<file path="config.mk">
export PLATFORM = ihp-sg13g2
export DESIGN_NAME = button_event
export DESIGN_NICKNAME = d
export VERILOG_FILES = /design/src/rtl/button_event.sv
export SDC_FILE = /design/constraint.sdc
export NUM_CORES = 1
export LEC_CHECK = 0
export BUFFER_PORTS_ARGS = -buffer_cell sg13g2_buf_2
export CORE_AREA = 20 20 83 86
export DETAILED_ROUTE_END_ITERATION = 10
export DIE_AREA = 0 0 103 106
export GPL_ROUTABILITY_DRIVEN = 0
export SLEW_MARGIN = 20
export SYNTH_ARGS = -nofsm -noshare
export SYNTH_HDL_FRONTEND = slang
export SYNTH_SLANG_ARGS = --single-unit
</file>
<file path="constraint.sdc">
create_clock -name clk -period 1.1 [get_ports clk]
set_clock_uncertainty 0.15 [all_clocks]
set_input_delay 0.22 -clock clk [delete_from_list [all_inputs] [get_ports clk]]
set_output_delay 0.22 -clock clk [all_outputs]
set_load 0.02 [all_outputs]
</file>
<file path="src/rtl/button_event.sv">
// Turns a debounced button level into one-cycle short press, long press and
// double click pulses, timed by a single shared sample counter.
module button_event #(
    parameter int LONG_CNT = 8,
    parameter int DBL_WIN  = 4,
    parameter int CNT_W    = 4
) (
    input  logic clk,
    input  logic rst_n,
    input  logic btn,
    output logic short_press,
    output logic long_press,
    output logic double_click,
    output logic busy
);

    typedef enum logic [2:0] {
        IDLE      = 3'd0,
        PRESS1    = 3'd1,
        WAIT2     = 3'd2,
        PRESS2    = 3'd3,
        LONG_HELD = 3'd4
    } state_t;

    localparam logic [CNT_W-1:0] LONG_LAST = CNT_W'(LONG_CNT - 1);
    localparam logic [CNT_W-1:0] DBL_LAST  = CNT_W'(DBL_WIN - 1);
    localparam logic [CNT_W-1:0] CNT_ONE   = CNT_W'(1);

    state_t           state;
    state_t           state_nxt;
    logic [CNT_W-1:0] cnt;
    logic [CNT_W-1:0] cnt_nxt;
    logic             short_nxt;
    logic             long_nxt;
    logic             double_nxt;

    always_ff @(posedge clk or negedge rst_n) begin
        if (!rst_n) begin
            state        <= IDLE;
            cnt          <= '0;
            short_press  <= 1'b0;
            long_press   <= 1'b0;
            double_click <= 1'b0;
        end else begin
            state        <= state_nxt;
            cnt          <= cnt_nxt;
            short_press  <= short_nxt;
            long_press   <= long_nxt;
            double_click <= double_nxt;
        end
    end

    // The counter restarts at 1 on every phase change, so it counts samples
    // of the current level including the one that entered the phase.
    always_comb begin
        state_nxt = state;
        cnt_nxt   = cnt;
        case (state)
            IDLE: begin
                if (btn) begin
                    state_nxt = PRESS1;
                    cnt_nxt   = CNT_ONE;
                end
            end
            PRESS1: begin
                if (!btn) begin
                    state_nxt = WAIT2;
                    cnt_nxt   = CNT_ONE;
                end else if (cnt == LONG_LAST) begin
                    state_nxt = LONG_HELD;
                end else begin
                    cnt_nxt = cnt + CNT_ONE;
                end
            end
            WAIT2: begin
                if (btn) begin
                    state_nxt = PRESS2;
                    cnt_nxt   = CNT_ONE;
                end else if (cnt == DBL_LAST) begin
                    state_nxt = IDLE;
                    cnt_nxt   = '0;
                end else begin
                    cnt_nxt = cnt + CNT_ONE;
                end
            end
            PRESS2: begin
                if (!btn) begin
                    state_nxt = IDLE;
                    cnt_nxt   = '0;
                end else if (cnt == LONG_LAST) begin
                    state_nxt = LONG_HELD;
                end else begin
                    cnt_nxt = cnt + CNT_ONE;
                end
            end
            LONG_HELD: begin
                if (!btn) begin
                    state_nxt = IDLE;
                    cnt_nxt   = '0;
                end
            end
            default: begin
                state_nxt = IDLE;
                cnt_nxt   = '0;
            end
        endcase
    end

    always_comb begin
        short_nxt  = 1'b0;
        long_nxt   = 1'b0;
        double_nxt = 1'b0;
        busy       = (state != IDLE);
        case (state)
            PRESS1:  long_nxt   = btn && (cnt == LONG_LAST);
            WAIT2:   short_nxt  = !btn && (cnt == DBL_LAST);
            PRESS2: begin
                double_nxt = !btn;
                long_nxt   = btn && (cnt == LONG_LAST);
            end
            default: ;
        endcase
    end

endmodule

</file>
* After elaboration in Yosys (flattened, before gate mapping)
Cells that the tools add are included.
** Storage, ports and cells
- Input port bits :: 3
- Output and inout bits :: 4
- Register bits :: 10
- Word-level logic and storage cells :: 42
** Cells by class
- $add $sub $neg :: 1
- Reduce and logical (&&, ||, !) cells :: 8
- Mux-type cells :: 19
- Eq/ne operators :: 9
** Operator list (number)
- 4-bit 2-to-1 mux :: 7
- 3-bit 2-to-1 mux :: 7
- 4-bit case mux with 5 select lines :: 1
- 3-bit case mux with 5 select lines :: 1
- 3-bit by 2-bit == test with 1-bit output, second input constant :: 2
- 4-bit by 1-bit adder with 4-bit output, second input constant :: 1
- 4-bit by 2-bit == test with 1-bit output, second input constant :: 1
- 4-bit by 3-bit == test with 1-bit output, second input constant :: 1
- 2-bit inequality test, second input constant :: 2
- 3-bit by 1-bit == test with 1-bit output, second input constant :: 1
- 3-bit == test, second input constant :: 1
- 3-bit zero test :: 1
- 1-bit 2-to-1 mux :: 3
- 3-bit inequality test, second input constant :: 1
- 3-bit AND reduction :: 1
- 3-bit nonzero test :: 1
- 1-bit logical AND :: 2
- 2-bit AND reduction :: 1
- 2-bit OR reduction :: 1
- 1-bit zero test :: 1

* Logic depth before layout (Yosys ltp)
Gate-level depths: netlist (run 1).
- Depth in word-level cells :: 4
- Gate-level depth with buffers :: 5
- Gate-level depth less buffers :: 4

* Worst setup path before layout (run 1)
No wires, ideal clock.
- Path kind :: register to register
- From :: register state[2]
- To :: register cnt[1]
- Clock period less this slack :: 0.941 ns
- Arrival time :: 0.653 ns
- Data required time :: 0.812 ns
- Path buffers :: 1
- Slack :: 0.159 ns
- Setup time :: 0.138 ns
- Stages on the path, launching flop included :: 6
- Cell sequence :: dfrbpq_1 > buf_16 > xnor2_1 > nand2_2 > nor2b_1 > a221oi_1
** Between the ends
- Cells in the longest elaborated chain, start to end :: 3
- Elaborated cells on any way between the ends :: 9
- Those cells by class :: 6 x eq/ne; 1 x mux; 2 x reduce/logical
** RTL lines
- start, declared :: RTL line 29 : state_t state;
- start signal, assigned :: RTL line 45 : state <= state_nxt;
- 3-bit == test or 3-bit zero test (tied branches) :: RTL line 58 : case (state)
- 2-bit inequality test (no line)
- 2-bit AND reduction (no line)
- end signal, assigned :: RTL line 46 : cnt <= cnt_nxt;
- end, declared :: RTL line 31 : logic [CNT_W-1:0] cnt;
Several ways; a longest one is shown, not always the timed one.
A chain may end at the register's enable or synchronous reset.

* Worst setup path in the final report (run 1)
Ends and elaborated chain as after synthesis.

==> results.cfg, run 1 <==
[timing]
period_needed_ns = 1.03
rsz0062_at_grt = yes
slew_viol_final = 0
fin_crit_sh = 0.940
drv_fanout = 0
timing.fmax_ghz = 0.967
worst-slew-pin-transition_ns = 0.156
setup_viol = 0
fin_hold_ws_ns = 0.148
worst_slack_ns = 0.0657
hold_viol_final = 0
relSlewSlack = 0.938

[logic_synthesis]
syn_nets = 64
synth_top_area_cell = dfrbpq_1
yosysWarnings = 1
synth.yosys.seq_area_share = 0.454
synth_top_area_frac = 0.454
syn_inst = 61
synth_cell_type_count = 24
synth.area.top_cells = dfrbpq_1, buf_16, nand3_1
ys_ff_latch = 10
synth_area_mm2 = 0.00108
avgSynthCellArea_um2 = 17.7

[cts]
cts_buffer_depth = 2
root_buffer = buf_2
cts_tree = done
cts_buffers = 3
path_clk_slew_ns = 0.06
clk_latency_ns = 0.16
htree_num_levels = 1
cts_sinks = 10

[placement]
io_buffers = 6
place_area_mm2 = 0.00109
dp_hpwl_mm = 1.40
pre_cts_slack_ns = 0.000463

[detailed_routing]
drt-metal2-wl_mm = 1.04
dr.pass1.iters = 4
vias_per_cell = 6.51
ant_nets = 0
drt_iter0_drc = 40
drcViolationCount = 0
metal3_length_um = 765
top_layer = Metal4
totalWireLength_mm = 1.83
vias = 508
wl_per_cell_um = 23.5
dr_wl_metal4_um = 26

[final_layout]
antennaDiodeCount = 0
nNetsFinal = 83
drive_gt1_frac = 0.231
fin_util = 0.304
final_area_mm2 = 0.00115
syn2layout_area_growth_pct = 6.39

[grt]
grt_antenna_before_repair = 0
grt_use_total = 0.0249
grt_pass1_vias = 521
grt-ovfl-total = 0
grt_pass1_wl_mm = 3.01
grt_max_degree = 9

[worst_setup_path]
worstPathArrival_ns = 0.90
reg2reg_depth = 4
startpoint = state[2]
crit_type = reg -> reg
cp-start-kind = register
end_kind = register
cp_data_required_time_ns = 0.96
cp_max_fo = 8
reg2reg_from = state[2]

[floorplan]
fp-row-count = 16
nWellTaps = 0
fp.coreArea_mm2 = 0.00377
start_util = 0.286
die_h_um = 106
ioPinCount = 7
dieArea_mm2 = 0.0109
die_w_um = 103

[power_and_ir_drop]
finalPower_uw = 1020
max-vdd-ir-drop_uv = 3480
cellPowerDensity_mw_per_mm2 = 892
p_leak_uw = 0.164

[min_path]
hold_path_depth = 3
hp-start = btn
min_path_type = in -> reg

[job]
maxCapViolCount = 0

[status]
status = completed
[worst max-delay path, stage by stage, from the launching register on]
cell and delay (ns):
dfrbpq_2 0.24, nand3b_1 0.17, nor3_2 0.13, nor2b_1 0.06, a221oi_1 0.15
[placed cells by master (no fill, tap or decap), types with 2 or more instances in the layout]
cell and n:
a21oi_1 4, a221oi_1 2, a22oi_1 5, and2_1 2
and3_1 2, buf_1 10, buf_2 9, dfrbpq_1 7
dfrbpq_2 3, inv_1 2, nand2_1 2, nand2b_1 2
nand3_1 6, nor2_1 4, nor2_2 2, nor2b_1 3
nor2b_2 2, o21ai_1 3
[path summary, 6_finish.rpt]
path / endpoint / slack (ns)
min: state[2] / 0.15
min in group asynchronous: cnt[0] / 0.16
max reg2reg: cnt[1] / 0.07
max: cnt[1] / 0.07
min reg2reg: cnt[1] / 0.19
max in group asynchronous: state[1] / 0.48
[area by class of cell]
type                       count  area [um2]
timing repair buffer          16         127
clock buffer                   3        27.2
inverter                       2        10.9
multi-input combinational     47         488
fill                         275        2630
sequential                    10         495
[repair_timing]
action | CTS | global route
pin swaps | 1 | 3
hold buffers | 0 | 0
setup buffers | 1 | 2
resized for setup | 0 | 3
endpoints found under the setup margin | 1 | 3
[per-layer routing]
layer	vias up	track usage
Metal4	0	0
Metal3	8	0.0355
Metal1	260	-
Metal5	-	0
Metal2	240	0.0690
[per-stage QoR]
| stage | setup TNS [ns] | std cells |
|---|---|---|
| 2_1_floorplan | 0 | 61 |
| 3_3_place_gp | 0 | 72 |
| 3_5_place_dp | 0 | 72 |
| 4_1_cts | 0 | 76 |
| 5_1_grt | -0.00308 | 78 |
| 6_report | 0 | 78 |
[where the power goes]
group / internal [uW] / switching, uW / total, uW
clock: 54.2 / 72.2 / 127
sequential: 588 / 41.9 / 630
combinational: 122 / 145 / 267
total: 765 / 259 / 1020
[sequential cells by signal, indices dropped and copies added, names as in the netlist]
name,count
cnt,4
short_press,1
state,3
long_press,1
double_click,1
[logic make-up (layout without fill, tap and decap cells)]
family	count (synthesis)	after routing	share of synthesized area
xor gates and xnor gates	1	1	0.0134
buffers and inverters	4	21	0.0941
muxes	1	1	0.0168
DFF	10	10	0.454
AOI/OAI and AO/OA	15	15	0.148
and+or+nand+nor	30	30	0.274
[synthesized netlist by cell type, drive strengths merged]
cell type	count
nor2b	5
o21ai	3
or3	1
nand2b	2
nor3	1
nand3b	1
nor2	6
and2	2
xnor2	1
or2	1
a21o	1
a21oi	4
nand3	6
mux2	1
nand2	3
a22oi	5
a221oi	2
buf	2
and3	2
dfrbpq	10
inv	2
Power figures use the tool's default switching activity.
==> inputs of run 2 (changes only) <==
PLACE_DENSITY = 0.55   (was default)
==> run 2 against run 1 <==
Non-clock buffer count rose by 4. Fmax fell by 0.93%. Die area did not move. Register-to-register slack barely moved. Wire length barely moved. Critical path type is now reg -> out. Largest cell class unchanged.
==> results.cfg, run 2 (synthesis results as in run 1) <==
[grt]
grt_max_degree = 9
grt_pass1_wl_mm = 2.85
grt_pass1_vias = 506
grt_use_total = 0.0244
grt-ovfl-total = 0
grt_antenna_before_repair = 0

[cts]
clk_latency_ns = 0.16
cts_sinks = 10
cts_tree = done
htree_num_levels = 1
cts_buffer_depth = 2
path_clk_slew_ns = 0.06
cts_hold_buf = 0
cts_buffers = 3
root_buffer = buf_2

[status]
status = completed

[final_layout]
drive_gt1_frac = 0.244
final.fill_count = 263
multiInputGateArea_um2 = 488
fin_util = 0.313
top_regs = cnt x4, state x3
nNetsFinal = 87
final_common_cell = buf_1
antennaDiodeCount = 0
top_register = cnt
mostFrequentLayoutCells = buf_1, buf_2, dfrbpq_1, nand3_1, a22oi_1
regArea_um2 = 495
final_area_mm2 = 0.00118
syn2layout_area_growth_pct = 9.41
largest_register_ffs = 4

[detailed_routing]
drcViolationCount = 0
drt_iter0_drc = 38
dr.pass1.iters = 4
totalWireLength_mm = 1.83
vias_per_cell = 6.39
wl_per_cell_um = 22.3
vias = 524
ant_nets = 0

[placement]
dp_hpwl_mm = 1.31
place_area_mm2 = 0.00110
io_buffers = 6

[timing]
hold_viol_final = 0
setup_viol = 0
worst-slew-pin-transition_ns = 0.163
relSlewSlack = 0.935
period_needed_ns = 1.04
fin_crit_sh = 0.949
slew_viol_final = 0
fin_hold_ws_ns = 0.163
finalSetupTns_ns = 0
drv_fanout = 0
timing.fmax_ghz = 0.958

[min_path]
min_path_type = in -> async

[floorplan]
ioPinCount = 7
die_h_um = 106
nWellTaps = 0
die_w_um = 103
fp.coreArea_mm2 = 0.00377
dieArea_mm2 = 0.0109
start_util = 0.286
fp-row-count = 16

[worst_setup_path]
cp_data_required_time_ns = 0.73
cp_max_fo = 5
end_kind = output port
worstPathArrival_ns = 0.67
reg2reg_depth = 5
crit_type = reg -> out
cp-start-kind = register

[power_and_ir_drop]
switching_power_uw = 255
p_comb_frac = 0.269
power.internal_uw = 780
finalPower_uw = 1040
cellPowerDensity_mw_per_mm2 = 877
swShare = 0.247
clock_power_share = 0.120
max-vdd-ir-drop_uv = 3720
seqPwrFrac = 0.611
p_leak_uw = 0.164

[job]
maxCapViolCount = 0
-- run 2: area by class of cell --
class | instances | share of cell area
sequential | 10 | 0.419
multi-input combinational | 47 | 0.413
timing repair buffer | 20 | 0.135
clock buffer | 3 | 0.0230
inverter | 2 | 0.00922
-- run 2: power by group through the flow --
stage	combinational [uW]	clock, uW	sequential, uW
detailed placement	243	0	637
CTS	253	130	629
global route	309	147	641
finish	278	125	632
global placement	243	0	638
floorplan	163	0	642
-- run 2: what timing repair did --
action,CTS,global route
gates resized for setup,1,3
pin swaps,1,2
setup endpoints to repair,1,4
setup buffers,2,5
-- run 2: worst paths after layout --
check,start,end,slack [ns]
worst max-delay path,state[2],busy,0.06
min in group clk,btn,long_press,0.17
worst min-delay path,rst_n,cnt[0],0.16
worst min register to register,state[1],double_click,0.19
worst max register to register,state[1],cnt[2],0.06
max in group asynchronous,rst_n,state[0],0.48
-- run 2: worst max-delay path, stage by stage (launching register included) --
cell and delay, ns:
dfrbpq_2 0.22, buf_2 0.10, nand2b_1 0.09, buf_2 0.10
-- run 2: through the flow --
stage | std cells | setup WS [ns]
after floorplan | 61 | 0.159
after global placement | 72 | 0.0383
after detailed placement | 72 | 0.0257
after CTS | 77 | 0.00477
after global routing | 82 | -0.0189
final | 82 | 0.0560
-- run 2: per-layer routing --
layer   routed length [um]  vias to the layer above  GRT usage
Metal3                 786                       17     0.0372
Metal2                 942                      237     0.0644
Metal5                   0                        -          0
Metal4                 102                        0          0
Metal1                   -                      270          -
